Note: the PDK is modified. The flow below ran on IHP SG13G2 with a modified .lib file, in which the cells' delays, pin capacitances and power were randomly rescaled. The results are therefore not those of the original IHP SG13G2. The other PDK files (.lef, .gds, wire RC) are unchanged.

<file path="config.mk">
export PLATFORM = ihp-sg13g2
export DESIGN_NAME = tdm_rx
export DESIGN_NICKNAME = d
export VERILOG_FILES = /design/src/rtl/tdm_rx.sv
export SDC_FILE = /design/constraint.sdc
export NUM_CORES = 1
export LEC_CHECK = 0
export BUFFER_PORTS_ARGS = -buffer_cell sg13g2_buf_4
export CAP_MARGIN = 20
export CORE_ASPECT_RATIO = 0.5
export CORE_MARGIN = 20
export CORE_UTILIZATION = 54
export DETAILED_ROUTE_END_ITERATION = 10
export GPL_TIMING_DRIVEN = 1
export HOLD_SLACK_MARGIN = 0.06
export LIB_FILES = /design/modified/sg13g2_stdcell_typ_1p20V_25C.lib
export PLACE_DENSITY_LB_ADDON = 0.05
export SETUP_SLACK_MARGIN = 0.02
export SLEW_MARGIN = 20
export SYNTH_ARGS = -nofsm -noshare
export SYNTH_HDL_FRONTEND = slang
export SYNTH_SLANG_ARGS = --single-unit
</file>
<file path="constraint.sdc">
create_clock -name iclk -period 1.2 [get_ports iclk]
set_input_delay 0.36 -clock iclk [delete_from_list [all_inputs] [get_ports iclk]]
set_output_delay 0.36 -clock iclk [all_outputs]
set_load 0.05 [all_outputs]
</file>
<file path="src/rtl/tdm_rx.sv">
// TDM receive deserializer: hunts for frame sync, shifts the single-wire
// bitstream MSB first into WIDTH-bit slot words, tags each word with its slot
// index and flags early, late or missing frame syncs.
module tdm_rx #(
  parameter int unsigned WIDTH  = 32,
  parameter int unsigned SLOTS  = 8,
  parameter int unsigned SLOT_W = 3
) (
  input  logic              iclk,
  input  logic              irst,
  input  logic              ibit_en,
  input  logic              idata,
  input  logic              ifsync,
  output logic [WIDTH-1:0]  odata,
  output logic              odata_en,
  output logic [SLOT_W-1:0] oslot,
  output logic              olock,
  output logic              oerr
);

  localparam int unsigned       CntW     = $clog2(WIDTH);
  localparam logic [CntW-1:0]   LastBit  = CntW'(WIDTH - 1);
  localparam logic [SLOT_W-1:0] LastSlot = SLOT_W'(SLOTS - 1);

  typedef enum logic {StHunt, StRecv} state_e;

  state_e            state_q;
  logic [CntW-1:0]   bit_cnt_q;
  logic [SLOT_W-1:0] slot_cnt_q;
  // Only WIDTH-1 bits are held; the LSB is taken straight from idata when the
  // word completes. A newly started word's first bit sits at bit 0 here and
  // reaches the MSB of odata after the remaining WIDTH-1 shifts.
  logic [WIDTH-2:0]  shift_q;

  logic frame_start;
  assign frame_start = (bit_cnt_q == '0) && (slot_cnt_q == '0);

  // Lock indication is a direct copy of the registered FSM state.
  assign olock = (state_q == StRecv);

  // Alignment FSM, bit/slot counters, shifter and registered output pulses.
  always_ff @(posedge iclk) begin
    if (irst) begin
      state_q    <= StHunt;
      bit_cnt_q  <= '0;
      slot_cnt_q <= '0;
      shift_q    <= '0;
      odata      <= '0;
      odata_en   <= 1'b0;
      oslot      <= '0;
      oerr       <= 1'b0;
    end else begin
      odata_en <= 1'b0;
      oerr     <= 1'b0;
      if (ibit_en) begin
        case (state_q)
          StHunt: begin
            if (ifsync) begin
              shift_q    <= {{(WIDTH-2){1'b0}}, idata};
              bit_cnt_q  <= CntW'(1);
              slot_cnt_q <= '0;
              state_q    <= StRecv;
            end
          end
          StRecv: begin
            if (ifsync && !frame_start) begin
              // Early/late sync: drop the partial word and realign on this bit.
              oerr       <= 1'b1;
              shift_q    <= {{(WIDTH-2){1'b0}}, idata};
              bit_cnt_q  <= CntW'(1);
              slot_cnt_q <= '0;
            end else if (!ifsync && frame_start) begin
              // Missing sync: this bit is discarded and alignment is lost.
              oerr       <= 1'b1;
              bit_cnt_q  <= '0;
              slot_cnt_q <= '0;
              state_q    <= StHunt;
            end else if (bit_cnt_q == LastBit) begin
              odata      <= {shift_q, idata};
              oslot      <= slot_cnt_q;
              odata_en   <= 1'b1;
              bit_cnt_q  <= '0;
              slot_cnt_q <= (slot_cnt_q == LastSlot) ? '0 : slot_cnt_q + SLOT_W'(1);
            end else begin
              shift_q   <= {shift_q[WIDTH-3:0], idata};
              bit_cnt_q <= bit_cnt_q + CntW'(1);
            end
          end
          default: state_q <= StHunt;
        endcase
      end
    end
  end

endmodule

</file>
<file path="ihp-sg13g2_excerpts/config.mk">
# Excerpt of ihp-sg13g2/config.mk
# The design's config.mk overrides what is set with ?=.
export DONT_USE_CELLS += \
sg13g2_lgcp_1 \
sg13g2_sighold \
sg13g2_slgcp_1 \
sg13g2_dfrbp_2
export IO_PLACER_V ?= Metal2
export IO_PLACER_H ?= Metal3
export MIN_ROUTING_LAYER    ?= Metal2
export MAX_ROUTING_LAYER    ?= Metal5
</file>
<file path="ihp-sg13g2_excerpts/tech.lef">
# Excerpt of ihp-sg13g2/lef/sg13g2_tech.lef
LAYER Metal1
  TYPE ROUTING ;
  DIRECTION HORIZONTAL ;
  PITCH 0.42 ;
  WIDTH 0.16 ;
END Metal1
LAYER Metal2
  TYPE ROUTING ;
  DIRECTION VERTICAL ;
  PITCH 0.48 ;
  WIDTH 0.20 ;
END Metal2
LAYER Metal3
  TYPE ROUTING ;
  DIRECTION HORIZONTAL ;
  PITCH 0.42 ;
  WIDTH 0.20 ;
END Metal3
LAYER Metal4
  TYPE ROUTING ;
  DIRECTION VERTICAL ;
  PITCH 0.48 ;
  WIDTH 0.20 ;
END Metal4
LAYER Metal5
  TYPE ROUTING ;
  DIRECTION HORIZONTAL ;
  PITCH 0.42 ;
  WIDTH 0.20 ;
END Metal5
# Excerpt of ihp-sg13g2/lef/sg13g2_stdcell.lef
SITE CoreSite
  CLASS CORE ;
  SIZE 0.48 BY 3.78 ;
END CoreSite
</file>
<file path="ihp-sg13g2_excerpts/setRC.tcl">
# Excerpt of ihp-sg13g2/setRC.tcl
# kohm/um and pF/um, for estimates until the routed wires are extracted.
set_layer_rc -layer Metal2 -resistance 2.53519E-03 -capacitance 1.69121E-04
set_layer_rc -layer Metal3 -resistance 1.54329E-03 -capacitance 1.82832E-04
set_layer_rc -layer Metal4 -resistance 6.31424E-04 -capacitance 1.66454E-04
set_layer_rc -layer Metal5 -resistance 6.84051E-04 -capacitance 8.57431E-05
set_wire_rc -signal -resistance 2.07259E-03 -capacitance 1.73072E-04
set_wire_rc -clock -resistance 2.48603E-03 -capacitance 1.44812E-04
</file>
<file path="ihp-sg13g2_excerpts/modified/cells.lib">
/* modified .lib (not the original values) */
/* An excerpt, not the whole library; the values are the modified ones that the flow read. It holds,
   for a selection of cell families, the type with the most total area after synthesis (run 1). It
   also covers part of the worst setup path after layout (run 1). Delay tables are given for some
   arcs of that path, cut to the rows and columns near its slews and loads. The other tables are
   samples, cut to their first index points. Other cells, attributes and tables are omitted. */
/* /design/modified/sg13g2_stdcell_typ_1p20V_25C.lib (modified) */
library (sg13g2_stdcell_typ_1p20V_25C) {
  delay_model : table_lookup;
  capacitive_load_unit (1,pf);
  leakage_power_unit : "1pW";
  time_unit : "1ns";
  voltage_unit : "1V";
  nom_voltage : 1.2;
  power_lut_template (POWER_7x7ds1) {
    variable_1 : input_transition_time;
    variable_2 : total_output_net_capacitance;
  }
  lu_table_template (TIMING_DELAY_7x7ds1) {
    variable_1 : input_net_transition;
    variable_2 : total_output_net_capacitance;
  }
  power_lut_template (passive_POWER_7x1ds1) {
    variable_1 : input_transition_time;
  }
  cell (sg13g2_a21oi_2) {
    area : 14.5152;
    cell_leakage_power : 233.525;
    pin (Y) {
      direction : "output";
      function : "!((A1*A2)+B1)";
      timing () {
        related_pin : "A1";
        timing_sense : negative_unate;
        timing_type : combinational;
        cell_rise (TIMING_DELAY_7x7ds1) {
          index_1 ("0.0186, 0.0966, 0.174");
          index_2 ("0.001, 0.0468, 0.078");
          values ( \
            "0.0290287, 0.121394, 0.182921", \
            "0.0457626, 0.143407, 0.205248", \
            "0.0545629, 0.161854, 0.224473" \
          );
        }
      }
      internal_power () {
        related_pin : "B1";
        rise_power (POWER_7x7ds1) {
          index_1 ("0.0186, 0.0966, 0.174");
          index_2 ("0.001, 0.0468");
          values ( \
            "0.00642942, 0.00790855", \
            "0.00640955, 0.00726877", \
            "0.00708832, 0.00691436" \
          );
        }
      }
    }
    pin (A1) {
      direction : "input";
      capacitance : 0.00639434;
    }
    pin (A2) {
      direction : "input";
      capacitance : 0.00668831;
    }
    pin (B1) {
      direction : "input";
      capacitance : 0.00620412;
    }
  }
  cell (sg13g2_and2_1) {
    area : 9.072;
    cell_leakage_power : 129.353;
    pin (X) {
      direction : "output";
      function : "(A*B)";
    }
    pin (A) {
      direction : "input";
      capacitance : 0.00302565;
    }
    pin (B) {
      direction : "input";
      capacitance : 0.00301798;
    }
  }
  cell (sg13g2_and3_1) {
    area : 12.7008;
    pin (X) {
      direction : "output";
      function : "(A*B*C)";
      timing () {
        related_pin : "A";
        timing_sense : positive_unate;
        timing_type : combinational;
        cell_rise (TIMING_DELAY_7x7ds1) {
          index_1 ("0.0186, 0.0966, 0.174, 0.3294");
          index_2 ("0.001, 0.0234, 0.039");
          values ( \
            "0.0791124, 0.145647, 0.184334", \
            "0.107096, 0.17408, 0.213021", \
            "0.127467, 0.195802, 0.234762", \
            "0.15704, 0.227412, 0.266446" \
          );
        }
      }
    }
    pin (A) {
      direction : "input";
      capacitance : 0.00301751;
    }
    pin (B) {
      direction : "input";
      capacitance : 0.00299215;
    }
    pin (C) {
      direction : "input";
      capacitance : 0.00300175;
    }
  }
  cell (sg13g2_buf_16) {
    area : 45.36;
    cell_leakage_power : 1537.78;
    pin (X) {
      direction : "output";
      function : "A";
    }
    pin (A) {
      direction : "input";
      capacitance : 0.0194369;
    }
  }
  cell (sg13g2_buf_2) {
    area : 9.072;
    pin (X) {
      direction : "output";
      function : "A";
      timing () {
        related_pin : "A";
        timing_sense : positive_unate;
        timing_type : combinational;
        cell_rise (TIMING_DELAY_7x7ds1) {
          index_1 ("0.0186, 0.0966");
          index_2 ("0.001, 0.0468, 0.078");
          values ( \
            "0.0386871, 0.0870794, 0.117277", \
            "0.0645208, 0.113659, 0.143824" \
          );
        }
      }
    }
    pin (A) {
      direction : "input";
      capacitance : 0.00298596;
    }
  }
  cell (sg13g2_dfrbpq_1) {
    area : 48.9888;
    cell_leakage_power : 745.353;
    pin (Q) {
      direction : "output";
      function : "IQ";
    }
    pin (CLK) {
      direction : "input";
      capacitance : 0.00332362;
      internal_power () {
        rise_power (passive_POWER_7x1ds1) {
          index_1 ("0.0186, 0.0966");
          values ( \
            "0.0174539, 0.0168436" \
          );
        }
      }
    }
    pin (D) {
      direction : "input";
      capacitance : 0.00170354;
    }
    pin (RESET_B) {
      direction : "input";
      capacitance : 0.00610399;
    }
    ff (IQ,IQN) {
      clear : "RESET_B'";
      clocked_on : "CLK";
      next_state : "D";
    }
  }
  cell (sg13g2_dfrbpq_2) {
    area : 50.8032;
    pin (Q) {
      direction : "output";
      function : "IQ";
      timing () {
        related_pin : "CLK";
        timing_sense : non_unate;
        timing_type : rising_edge;
        cell_fall (TIMING_DELAY_7x7ds1) {
          index_1 ("0.0186, 0.0966");
          index_2 ("0.001, 0.0468");
          values ( \
            "0.176804, 0.242919", \
            "0.216635, 0.282674" \
          );
        }
      }
    }
    pin (CLK) {
      direction : "input";
      capacitance : 0.00333487;
    }
    pin (D) {
      direction : "input";
      capacitance : 0.00170794;
    }
    pin (RESET_B) {
      direction : "input";
      capacitance : 0.00615686;
    }
    ff (IQ,IQN) {
      clear : "RESET_B'";
      clocked_on : "CLK";
      next_state : "D";
    }
  }
  cell (sg13g2_inv_1) {
    area : 5.4432;
    cell_leakage_power : 89.4645;
    pin (Y) {
      direction : "output";
      function : "!(A)";
      timing () {
        related_pin : "A";
        timing_sense : negative_unate;
        timing_type : combinational;
        cell_rise (TIMING_DELAY_7x7ds1) {
          index_1 ("0.0186, 0.0966, 0.174");
          index_2 ("0.001, 0.0234, 0.039");
          values ( \
            "0.0257059, 0.106121, 0.160171", \
            "0.0497917, 0.159224, 0.215427", \
            "0.0618241, 0.201288, 0.264046" \
          );
        }
      }
    }
    pin (A) {
      direction : "input";
      capacitance : 0.00246601;
    }
  }
  cell (sg13g2_mux2_1) {
    area : 18.144;
    cell_leakage_power : 453.264;
    pin (X) {
      direction : "output";
      function : "(!S*A0)+(S*A1)";
      timing () {
        related_pin : "A0";
        timing_sense : positive_unate;
        timing_type : combinational;
        cell_rise (TIMING_DELAY_7x7ds1) {
          index_1 ("0.0186, 0.0966");
          index_2 ("0.001, 0.0234, 0.039");
          values ( \
            "0.080873, 0.153164, 0.198604", \
            "0.117227, 0.189858, 0.235397" \
          );
        }
      }
    }
    pin (A0) {
      direction : "input";
      capacitance : 0.0030308;
    }
    pin (A1) {
      direction : "input";
      capacitance : 0.00314422;
    }
    pin (S) {
      direction : "input";
      capacitance : 0.00550484;
    }
  }
  cell (sg13g2_nand2_1) {
    area : 7.2576;
    cell_leakage_power : 102.369;
    pin (Y) {
      direction : "output";
      function : "!(A*B)";
      internal_power () {
        related_pin : "B";
        rise_power (POWER_7x7ds1) {
          index_1 ("0.0186, 0.0966, 0.174");
          index_2 ("0.001, 0.0234, 0.039");
          values ( \
            "0.00193733, 0.00208386, 0.00205935", \
            "0.00178582, 0.00194866, 0.00195382", \
            "0.00190137, 0.00188742, 0.00192427" \
          );
        }
      }
    }
    pin (A) {
      direction : "input";
      capacitance : 0.00300137;
    }
    pin (B) {
      direction : "input";
      capacitance : 0.00309724;
    }
  }
  cell (sg13g2_nand2_2) {
    area : 10.8864;
    pin (Y) {
      direction : "output";
      function : "!(A*B)";
      timing () {
        related_pin : "B";
        timing_sense : negative_unate;
        timing_type : combinational;
        cell_fall (TIMING_DELAY_7x7ds1) {
          index_1 ("0.0186, 0.0966");
          index_2 ("0.001, 0.0468");
          values ( \
            "0.0238133, 0.0945613", \
            "0.0407224, 0.120809" \
          );
        }
      }
    }
    pin (A) {
      direction : "input";
      capacitance : 0.00581528;
    }
    pin (B) {
      direction : "input";
      capacitance : 0.00594166;
    }
  }
  cell (sg13g2_nor2_1) {
    area : 7.2576;
    cell_leakage_power : 85.4112;
    pin (Y) {
      direction : "output";
      function : "!(A+B)";
      timing () {
        related_pin : "A";
        timing_sense : negative_unate;
        timing_type : combinational;
        cell_rise (TIMING_DELAY_7x7ds1) {
          index_1 ("0.0186, 0.0966");
          index_2 ("0.001, 0.0234");
          values ( \
            "0.0339778, 0.140063", \
            "0.0531446, 0.165272" \
          );
        }
      }
    }
    pin (A) {
      direction : "input";
      capacitance : 0.00349678;
    }
    pin (B) {
      direction : "input";
      capacitance : 0.00335692;
    }
  }
  cell (sg13g2_o21ai_1) {
    area : 9.072;
    cell_leakage_power : 264.678;
    pin (Y) {
      direction : "output";
      function : "!((A1+A2)*B1)";
      timing () {
        related_pin : "A1";
        timing_sense : negative_unate;
        timing_type : combinational;
        cell_rise (TIMING_DELAY_7x7ds1) {
          index_1 ("0.0186, 0.0966");
          index_2 ("0.001, 0.0234");
          values ( \
            "0.0521364, 0.174429", \
            "0.0743717, 0.199705" \
          );
        }
      }
    }
    pin (A1) {
      direction : "input";
      capacitance : 0.00407958;
    }
    pin (A2) {
      direction : "input";
      capacitance : 0.00404213;
    }
    pin (B1) {
      direction : "input";
      capacitance : 0.00388365;
    }
  }
  cell (sg13g2_or4_1) {
    area : 14.5152;
    cell_leakage_power : 150.172;
    pin (X) {
      direction : "output";
      function : "(A+B+C+D)";
      timing () {
        related_pin : "C";
        timing_sense : positive_unate;
        timing_type : combinational;
        cell_fall (TIMING_DELAY_7x7ds1) {
          index_1 ("0.0186, 0.0966");
          index_2 ("0.001, 0.0234");
          values ( \
            "0.136315, 0.207359", \
            "0.157329, 0.228897" \
          );
        }
      }
    }
    pin (A) {
      direction : "input";
      capacitance : 0.00323481;
    }
    pin (B) {
      direction : "input";
      capacitance : 0.00312144;
    }
    pin (C) {
      direction : "input";
      capacitance : 0.00308049;
    }
    pin (D) {
      direction : "input";
      capacitance : 0.00297786;
    }
  }
  cell (sg13g2_tiehi) {
    area : 7.2576;
    cell_leakage_power : 117.294;
    pin (L_HI) {
      direction : "output";
      function : "1";
    }
  }
  cell (sg13g2_xnor2_1) {
    area : 14.5152;
    cell_leakage_power : 282.412;
    pin (Y) {
      direction : "output";
      function : "!(A^B)";
      timing () {
        related_pin : "A";
        timing_sense : non_unate;
        timing_type : combinational;
        cell_rise (TIMING_DELAY_7x7ds1) {
          index_1 ("0.0186, 0.0966");
          index_2 ("0.001, 0.0234");
          values ( \
            "0.0516763, 0.177094", \
            "0.0778409, 0.207654" \
          );
        }
      }
    }
    pin (A) {
      direction : "input";
      capacitance : 0.00483474;
    }
    pin (B) {
      direction : "input";
      capacitance : 0.00437595;
    }
  }
}
</file>
# results with the modified .lib
The excerpt's cells in the synthesized netlist (run 1).
Cells by type: dfrbpq_1 (count 77, area of all instances 3772.1 µm²); nand2_1 (count 76, area of all instances 551.6 µm²); a21oi_2 (count 30, area of all instances 435.5 µm²); nand2_2 (count 31, area of all instances 337.5 µm²); o21ai_1 (count 34, area of all instances 308.4 µm²); inv_1 (count 34, area of all instances 185.1 µm²); buf_16 (count 3, area of all instances 136.1 µm²); nor2_1 (count 9, area of all instances 65.3 µm²); and2_1 (count 6, area of all instances 54.4 µm²); xnor2_1 (count 3, area of all instances 43.5 µm²); mux2_1 (count 2, area of all instances 36.3 µm²); or4_1 (count 2, area of all instances 29.0 µm²); buf_2 (count 3, area of all instances 27.2 µm²); and3_1 (count 1, area of all instances 12.7 µm²); tiehi (count 1, area of all instances 7.3 µm²); other types (19) (count 50, area of all instances 578.8 µm²); total (count 362, area of all instances 6580.8 µm²).

Cell delays on the worst setup path of the routed design (run 1). Extracted parasitics: loads include the wires, and delays are computed at the effective capacitance, not at the whole load.

Kind: reg2reg. Clock arrival at the launching flip-flop: 0.2006 ns.

Arc by arc: dfrbpq_2 (arc CLK to Q, edge in and out rise to fall, input wire delay 0.0000 ns, slew at the input 0.0184 ns, load capacitance 0.0386 pF, cell delay 0.2307 ns, arrival at the output 0.4313 ns); or4_1 (arc C to X, edge in and out fall to fall, input wire delay 0.0003 ns, slew at the input 0.0760 ns, load capacitance 0.0143 pF, cell delay 0.1942 ns, arrival at the output 0.6258 ns); o21ai_1 (arc A1 to Y, edge in and out fall to rise, input wire delay 0.0002 ns, slew at the input 0.0644 ns, load capacitance 0.0125 pF, cell delay 0.1290 ns, arrival at the output 0.7550 ns); and3_1 (arc A to X, edge in and out rise to rise, input wire delay 0.0001 ns, slew at the input 0.1213 ns, load capacitance 0.0229 pF, cell delay 0.1793 ns, arrival at the output 0.9344 ns); buf_2 (arc A to X, edge in and out rise to rise, input wire delay 0.0002 ns, slew at the input 0.0941 ns, load capacitance 0.0165 pF, cell delay 0.0803 ns, arrival at the output 1.0148 ns); buf_2 (arc A to X, edge in and out rise to rise, input wire delay 0.0002 ns, slew at the input 0.0318 ns, load capacitance 0.0423 pF, cell delay 0.0866 ns, arrival at the output 1.1016 ns); nand2_2 (arc B to Y, edge in and out rise to fall, input wire delay 0.0003 ns, slew at the input 0.0654 ns, load capacitance 0.0105 pF, cell delay 0.0497 ns, arrival at the output 1.1516 ns); a21oi_2 (arc A1 to Y, edge in and out fall to rise, input wire delay 0.0002 ns, slew at the input 0.0363 ns, load capacitance 0.0038 pF, cell delay 0.0386 ns, arrival at the output 1.1903 ns).

Arrival time: 1.1904 ns. Required time: 1.2788 ns. Setup slack: 0.0885 ns.

# results with the modified .lib
==> impl_metrics.toml, run 1 <==
[worst_setup_path]
critPathCaptureType = "flop"
crit_family = "simple AND/OR/NAND/NOR gates"
crit_slowest_cell = "dfrbpq_2"
cp_data_arrival_time_ns = 1.19
critPathMaxFanout = 8
crit_cells = 7
r2r_end = "odata[31]$_SDFFE_PP0P_"
path_cells = "or4_1 -> o21ai_1 -> and3_1 -> buf_2 -> buf_2 -> nand2_2 -> a21oi_2"
timing.rr.start = "bit_cnt_q[0]$_SDFFE_PP0P_"
worst_path_most_repeated_cell = "buf_2"
worst-path-buf-inv = 2
startpoint_type = "flop"
worstSetupPathType = "reg2reg"
r2r.worst_path.cells = 7
r2r_slack_ns = 0.09
required_ns = 1.28
critPathMaxStageDelay_ns = 0.23

[die]
die_h_um = 118
start_util_pct = 58.9
tap-cell-count = 0
die-width_um = 196
io_pins = 43
core_um2 = 11200
die-area_um2 = 23200
rows = 19

[synth]
synthTopCellsByArea = "dfrbpq_1, nand2_1, a21oi_2"
synthCells = 362
synth_top_area_share_pct = 57.3
synth-compound-area-share_pct = 13.0
yosys_warnings = 1
synthXorXnorAreaFrac_pct = 1.32
yosys.area_share.simple_pct = 19.8
netlist_top_cells_count = "dfrbpq_1, nand2_1, inv_1, o21ai_1, nand2_2"
synth-seq-cells = 77
synthFlopType = "dfrbpq_1"
yosysMostFrequentCell = "dfrbpq_1"
yosys.area.top_type = "dfrbpq_1"
synthMuxAreaShare_pct = 0.551
yosysSeqAreaShare_pct = 57.3
syn_area_per_cell_um2 = 18.2
syn_area_um2 = 6580
synth_comb_area_leader = "simple AND/OR/NAND/NOR gates"
synth_cell_type_count = 34

[pwr]
power_density_nw_per_um2 = 1050
leakage_nw = 373
p_total_mw = 9.08
ir_worst_vdd_uv = 10900

[global_route]
grt_max_degree = 17
grt_pass1_vias = 2830
grt_pass1_wl_mm = 17.9
gr-total-overflow = 0
grt.total_usage_pct = 6.76
antenna_found_initial = 0

[route]
drt-initial-drc-count = 175
drtPass1Iterations = 4
drt_drc_violations_left = 0
vias = 2674
via_per_inst = 5.09
wirelength_mm = 11.2
ant_nets = 0
wl_per_cell_um = 21.3

[placed_design]
place_inst = 497
place_area_um2 = 7770
dpl_worst_slack_ns = 0.0579
numPortBuffers = 42
hpwl_mm = 8.51
finalWeightedCongestion = 0.487

[sta]
finalCritPeriodShare_pct = 92.6
drv_fanout = 1
fin_crit_ns = 1.11
fmax_ghz = 0.900
tns_ns = 0
worstMarginPinSlew_ns = 0.189
rsz0062_at_grt = "no"
hold_viol = 0
slew_violations = 0
setup_violations = 0
fin_worst_skew_ns = 0.00831
setup_ws_ns = 0.0885
holdWs_ns = 0.280
slew_headroom_pct = 92.5

[finish]
area_growth_pct = 31.1
final_cell_count_no_fill = 525
nets = 529
diodes = 0
final_core_util_pct = 77.2
design_area_um2 = 8630
final_layout_size_suffix_gt1_share_pct = 28.6

[clocking]
clkLatencyLatePin_ns = 0.21
clk_path_buf_depth = 2
cts_root_buffer = "buf_8"
cts_buffers = 17
clkSlewWorstSetupHoldPaths_ns = 0.02
cts_tree = "built"
htreeDepth = 4
clock_sinks = 77

[outcome]
outcome = "complete, but fails checks"
violations = "fanout limit"

[min_path]
min_to = "odata[16]$_SDFFE_PP0P_"
hold_depth = 2
hold_path_class = "reg2reg"
hp-start = "odata[16]$_SDFFE_PP0P_"

[job]
maxCapViolations = 0
sequential cells by signal, summed over array words and instances (netlist names):
signal and flops:
olock 1, bit_cnt_q 5, odata 32, oerr 1
oslot 3, shift_q 31, odata_en 1, slot_cnt_q 3
cell type report:
type | count | area, um^2
sequential | 77 | 3780
fill | 462 | 2540
multi-input combinational | 230 | 2280
timing repair buffer | 87 | 1040
clock buffer | 20 | 777
tie | 77 | 559
inverter | 34 | 185
where the power goes:
group	total, mW	switching [mW]	internal, mW
Clock	3.38	0.926	2.45
Combinational	0.168	0.112	0.0554
Sequential	5.53	0.00829	5.53
layout by cell type (no fill, tap or decap), types with 6 or more instances in the layout:
master / synthesis / routed
buf_1: 9 / 27
buf_4: 1 / 45
buf_16: 3 / 16
dfrbpq_1: 77 / 71
nor2_1: 9 / 9
dfrbpq_2: 0 / 6
o21ai_1: 34 / 34
inv_1: 34 / 34
nand2_1: 76 / 76
buf_2: 3 / 14
and2_1: 6 / 6
a21oi_2: 30 / 30
nand2_2: 31 / 31
tiehi: 1 / 77
a21oi_1: 8 / 8
tightest hold or removal path, stage by stage (launching register included):
cell	delay, ns
dfrbpq_1	0.18
nand2_1	0.03
a21oi_1	0.03
routing by layer:
metal   track usage [%]  vias to the layer above  wire length (um)  part of all wire, %
Metal3             10.4                       52              4620                   41
Metal4                0                        0               238                  2.1
Metal2             17.5                     1143              6300                   56
Metal1                -                     1479                 -                    -
Metal5                0                        -                 0                    0
cells by family after synthesis:
kind of cell           Yosys count
AND/OR/NAND/NOR                147
flip-flops                      77
AO/OA/AOI/OAI                   75
buffers and inverters           54
XOR/XNOR                         6
multiplexers                     2
other                            1
worst max path at each step:
stage	start	endpoint
2_1_floorplan	olock$_SDFFE_PP0P_	oslot[0]$_SDFFE_PP0P_
3_3_place_gp	ibit_en	odata[27]$_SDFFE_PP0P_
3_5_place_dp	bit_cnt_q[2]$_SDFFE_PP0P_	shift_q[14]$_SDFFE_PP0P_
4_1_cts	bit_cnt_q[1]$_SDFFE_PP0P_	odata[2]$_SDFFE_PP0P_
5_1_grt	bit_cnt_q[2]$_SDFFE_PP0P_	shift_q[16]$_SDFFE_PP0P_
6_report	bit_cnt_q[0]$_SDFFE_PP0P_	odata[31]$_SDFFE_PP0P_
repair_timing:
| action | 4_1_cts | 5_1_grt |
|---|---|---|
| resized for setup | 0 | 11 |
| setup buffers | 0 | 8 |
| setup endpoints to repair | 0 | 56 |
| hold buffers | 0 | 0 |
| hold endpoints to repair | 0 | 0 |
Note: power is estimated with default switching activity, not from simulation.
==> run 2, diff against run 1 <==
BUFFER_PORTS_ARGS = -buffer_cell sg13g2_buf_2   (was -buffer_cell sg13g2_buf_4)
PLACE_DENSITY_LB_ADDON = 0.08   (was 0.05)
# results with the modified .lib
==> impl_metrics.toml, run 2 (synthesis gave the netlist of run 1 again) <==
[sta]
drv_fanout = 1
worstMarginPinSlew_ns = 0.202
fin_worst_skew_ns = 0.0134
finalCritPeriodShare_pct = 100
setup_ws_ns = -0.00131
fmax_ghz = 0.832
slew_headroom_pct = 92.0
hold_viol = 0
setup_violations = 1
holdWs_ns = 0.279
fin_crit_ns = 1.20
slew_violations = 0

[route]
ant_nets = 0
wl_per_cell_um = 20.8
via_per_inst = 5.24
wirelength_mm = 11.0
vias = 2785
drt-initial-drc-count = 129
drtPass1Iterations = 4
drt_drc_violations_left = 0

[die]
die-width_um = 196
start_util_pct = 58.9
tap-cell-count = 0
io_pins = 43
die-area_um2 = 23200
rows = 19
core_um2 = 11200
die_h_um = 118

[worst_setup_path]
cp_data_arrival_time_ns = 1.29
r2r_slack_ns = -0.001
startpoint_type = "flop"
required_ns = 1.29
critPathMaxFanout = 8
critPathCaptureType = "flop"
worstSetupPathType = "reg2reg"

[global_route]
grt_max_degree = 17
antenna_found_initial = 0
gr-total-overflow = 0
grt.total_usage_pct = 6.64
grt_pass1_wl_mm = 17.6
grt_pass1_vias = 2817

[finish]
diodes = 0
multi_input_area_um2 = 2280
area_growth_pct = 28.2
final_cell_count_no_fill = 531
top_register = "odata"
layout_common_cells = "tiehi, nand2_1, dfrbpq_1"
largest_reg_flops = 32
final_layout_size_suffix_gt1_share_pct = 28.8
mostFrequentLayoutCell = "tiehi"
final_core_util_pct = 75.5
reg.largest.list = "odata: 32 flops, shift_q: 31 flops, bit_cnt_q: 5 flops"
seq_area_um2 = 3780
fillers = 469
nets = 535

[clocking]
htreeDepth = 4
clock_sinks = 77
cts_root_buffer = "buf_8"
cts_hold_buf = 0
clk_path_buf_depth = 2
cts_buffers = 17
clkLatencyLatePin_ns = 0.21
cts_tree = "built"
clkSlewWorstSetupHoldPaths_ns = 0.02

[placed_design]
place_inst = 499
finalWeightedCongestion = 0.488
numPortBuffers = 42
hpwl_mm = 8.27
dpl_worst_slack_ns = 0.0187

[min_path]
hold_path_class = "reg2reg"

[job]
maxCapViolations = 0

[outcome]
outcome = "complete, but fails checks"
violations = "fanout limit, setup timing"

[pwr]
power_density_nw_per_um2 = 1080
ir_worst_vdd_uv = 72600
leakage_nw = 392
p_total_mw = 9.08
## run 2: path summary, 6_finish.rpt
| check | endpoint | from | depth (start not counted) |
|---|---|---|---|
| worst max-delay path | odata[23]$_SDFFE_PP0P_ | bit_cnt_q[3]$_SDFFE_PP0P_ | 9 |
| worst min register to register | odata[18]$_SDFFE_PP0P_ | shift_q[17]$_SDFFE_PP0P_ | 2 |
| worst min-delay path | odata[18]$_SDFFE_PP0P_ | shift_q[17]$_SDFFE_PP0P_ | 2 |
| worst max register to register | odata[23]$_SDFFE_PP0P_ | bit_cnt_q[3]$_SDFFE_PP0P_ | 9 |
## run 2: power breakdown
part / switching [mW] / internal (mW)
Combinational: 0.116 / 0.0516
Sequential: 0.00666 / 5.53
Clock: 0.929 / 2.45
## run 2: area by class of cell
type | instances | share of cell area, %
Multi-Input combinational cell | 230 | 27.0
Inverter | 34 | 2.19
Tie cell | 77 | 6.63
Timing Repair Buffer | 93 | 10.1
Sequential cell | 77 | 44.8
Clock buffer | 20 | 9.21
## run 2: critical path: stages, from the launching register on
cell      delay (ns)
dfrbpq_2        0.21
or4_1           0.21
o21ai_1         0.16
buf_1           0.08
nand3_1         0.10
buf_1           0.08
buf_1           0.05
buf_1           0.10
nand2_1         0.06
a21oi_2         0.04
## run 2: timing repair
item                       4_1_cts  5_1_grt
resized for setup                0       14
setup endpoints to repair        0       59
setup buffers                    0       12
## run 2: through the flow
step | instance area (um^2) | setup TNS [ns]
3_3_place_gp | 7530 | 0
6_report | 8440 | -0.00131
3_5_place_dp | 7530 | 0
2_1_floorplan | 7130 | 0
4_1_cts | 8310 | 0
5_1_grt | 8440 | -0.711
## run 2: layer usage
metal | vias to the layer above | track usage, % | routed length, um
Metal5 | - | 0 | 7
Metal4 | 2 | 0 | 273
Metal3 | 63 | 10.2 | 4550
Metal2 | 1227 | 17.3 | 6210
Metal1 | 1493 | - | -
==> run 3, diff against run 2 <==
CORE_ASPECT_RATIO = 1.2   (was 0.5)
CTS_BUF_LIST = sg13g2_buf_8   (was not set)
SKIP_LAST_GASP = 1   (was not set)
# results with the modified .lib
==> impl_metrics.toml, run 3 (synthesis gave the netlist of run 1 again) <==
[outcome]
outcome = "complete, but fails checks"
violations = "fanout limit"

[die]
tap-cell-count = 0
start_util_pct = 56.0
rows = 31
die-area_um2 = 22700
die-width_um = 141
core_um2 = 11800
die_h_um = 161
io_pins = 43

[finish]
diodes = 0
reg.largest.list = "odata: 32 flops, shift_q: 31 flops, bit_cnt_q: 5 flops"
largest_reg_flops = 32
layout_common_cells = "tiehi, nand2_1, dfrbpq_1"
final_layout_size_suffix_gt1_share_pct = 26.2
nets = 534
mostFrequentLayoutCell = "tiehi"
area_growth_pct = 22.5
design_area_um2 = 8060
top_register = "odata"
fillers = 584

[sta]
drv_fanout = 1
fin_worst_skew_ns = 0.00927
slew_headroom_pct = 92.8
rsz0062_at_grt = "no"
fin_crit_ns = 1.09
finalCritPeriodShare_pct = 91.0
hold_viol = 0
fmax_ghz = 0.915
slew_violations = 0
worstMarginPinSlew_ns = 0.181
tns_ns = 0
setup_violations = 0

[worst_setup_path]
path_cells = "buf_1 -> nand4_1 -> buf_2 -> nor3_1 -> buf_1 -> nand3_1 -> buf_1 -> buf_1 -> nand2_1 -> a21oi_2"
worst_path_most_repeated_cell = "buf_1"
r2r.worst_path.cells = 10
critPathCaptureType = "flop"
cp_data_arrival_time_ns = 1.12
critPathMaxStageDelay_ns = 0.20
crit_slowest_cell = "dfrbpq_1"
startpoint_type = "flop"
critPathMaxFanout = 6
crit_family = "buffers and inverters"
worstSetupPathType = "reg2reg"
crit_cells = 10
required_ns = 1.23
worst-path-buf-inv = 5

[pwr]
ir_worst_vdd_uv = 9960
leakage_nw = 478
power_density_nw_per_um2 = 952

[min_path]
hold_depth = 2
hold_path_class = "reg2reg"

[route]
routed-wl-metal4_um = 109
wl_metal2_mm = 5.81
via_per_inst = 4.93
wl_per_cell_um = 19.2
wl_metal3_mm = 4.27
wirelength_mm = 10.2
drt-initial-drc-count = 142
drtPass1Iterations = 4
ant_nets = 0
vias = 2611
drt_drc_violations_left = 0

[global_route]
grt_pass1_vias = 2794
grt_max_degree = 17
antenna_found_initial = 0
grt.total_usage_pct = 6.67
grt_pass1_wl_mm = 17.1
gr-total-overflow = 0

[clocking]
cts_root_buffer = "buf_8"
cts_hold_buf = 0
clkLatencyLatePin_ns = 0.16
htreeDepth = 4
cts_tree = "built"
cts_buffers = 17
clk_path_buf_depth = 2
clock_sinks = 77
clkSlewWorstSetupHoldPaths_ns = 0.02

[placed_design]
finalWeightedCongestion = 0.492
place_area_um2 = 7600
numPortBuffers = 42
hpwl_mm = 7.84

[job]
maxCapViolations = 0
[run 3: final timing paths]
check | from | endpoint | slack [ns]
setup / recovery | bit_cnt_q[2]$_SDFFE_PP0P_ | odata[14]$_SDFFE_PP0P_ | 0.11
hold / removal | shift_q[30]$_SDFFE_PP0P_ | odata[31]$_SDFFE_PP0P_ | 0.28
setup reg to reg | bit_cnt_q[2]$_SDFFE_PP0P_ | odata[14]$_SDFFE_PP0P_ | 0.11
hold reg to reg | shift_q[30]$_SDFFE_PP0P_ | odata[31]$_SDFFE_PP0P_ | 0.28
[run 3: metal layers]
metal,GRT usage [%],vias up,share of wire (%)
Metal1,-,1491,-
Metal3,9.91,22,42
Metal4,0,0,1.1
Metal5,0,-,0
Metal2,17.7,1098,57
[run 3: worst register-to-register path, delay by kind of cell (launching register included)]
kind | cells | stage delay [ns]
and+or+nand+nor | 4 | 0.32
buffers and inverters | 5 | 0.42
AOI/OAI and AO/OA | 1 | 0.04
DFF | 1 | 0.20
[run 3: power breakdown]
part           total, mW  internal [mW]  switching [mW]
Sequential          5.53           5.52         0.00659
Combinational      0.166         0.0527           0.113
Clock               1.98           1.27           0.715
Total               7.68           6.84           0.835
[run 3: through the flow]
| step | hold slack, ns | worst slack (ns) | total power [mW] | util, % | cells |
|---|---|---|---|---|---|
| floorplan | 0.263 | 0.0685 | 5.67 | - | 438 |
| global placement | 0.271 | 0.0668 | 5.72 | 64.6 | 505 |
| detailed placement | 0.274 | 0.0697 | 5.72 | 64.6 | 505 |
| CTS | 0.282 | 0.0565 | 7.71 | 68.2 | 525 |
| global route | 0.292 | 0.00164 | 7.82 | 68.6 | 530 |
| finish | 0.279 | 0.108 | 7.68 | 68.6 | 530 |
[run 3: area by class of cell]
type,instances,area [um^2],share of cell area [%]
tie,77,559,6.93
multi-input combinational,230,2280,28.3
clock inverter,3,16.3,0.203
timing repair buffer,92,844,10.5
sequential,77,3780,46.8
clock buffer,17,401,4.98
inverter,34,185,2.30
[run 3: what timing repair did]
action | 4_1_cts | 5_1_grt
gates resized for setup | 0 | 3
setup buffers | 0 | 5
endpoints found under the setup margin | 0 | 61
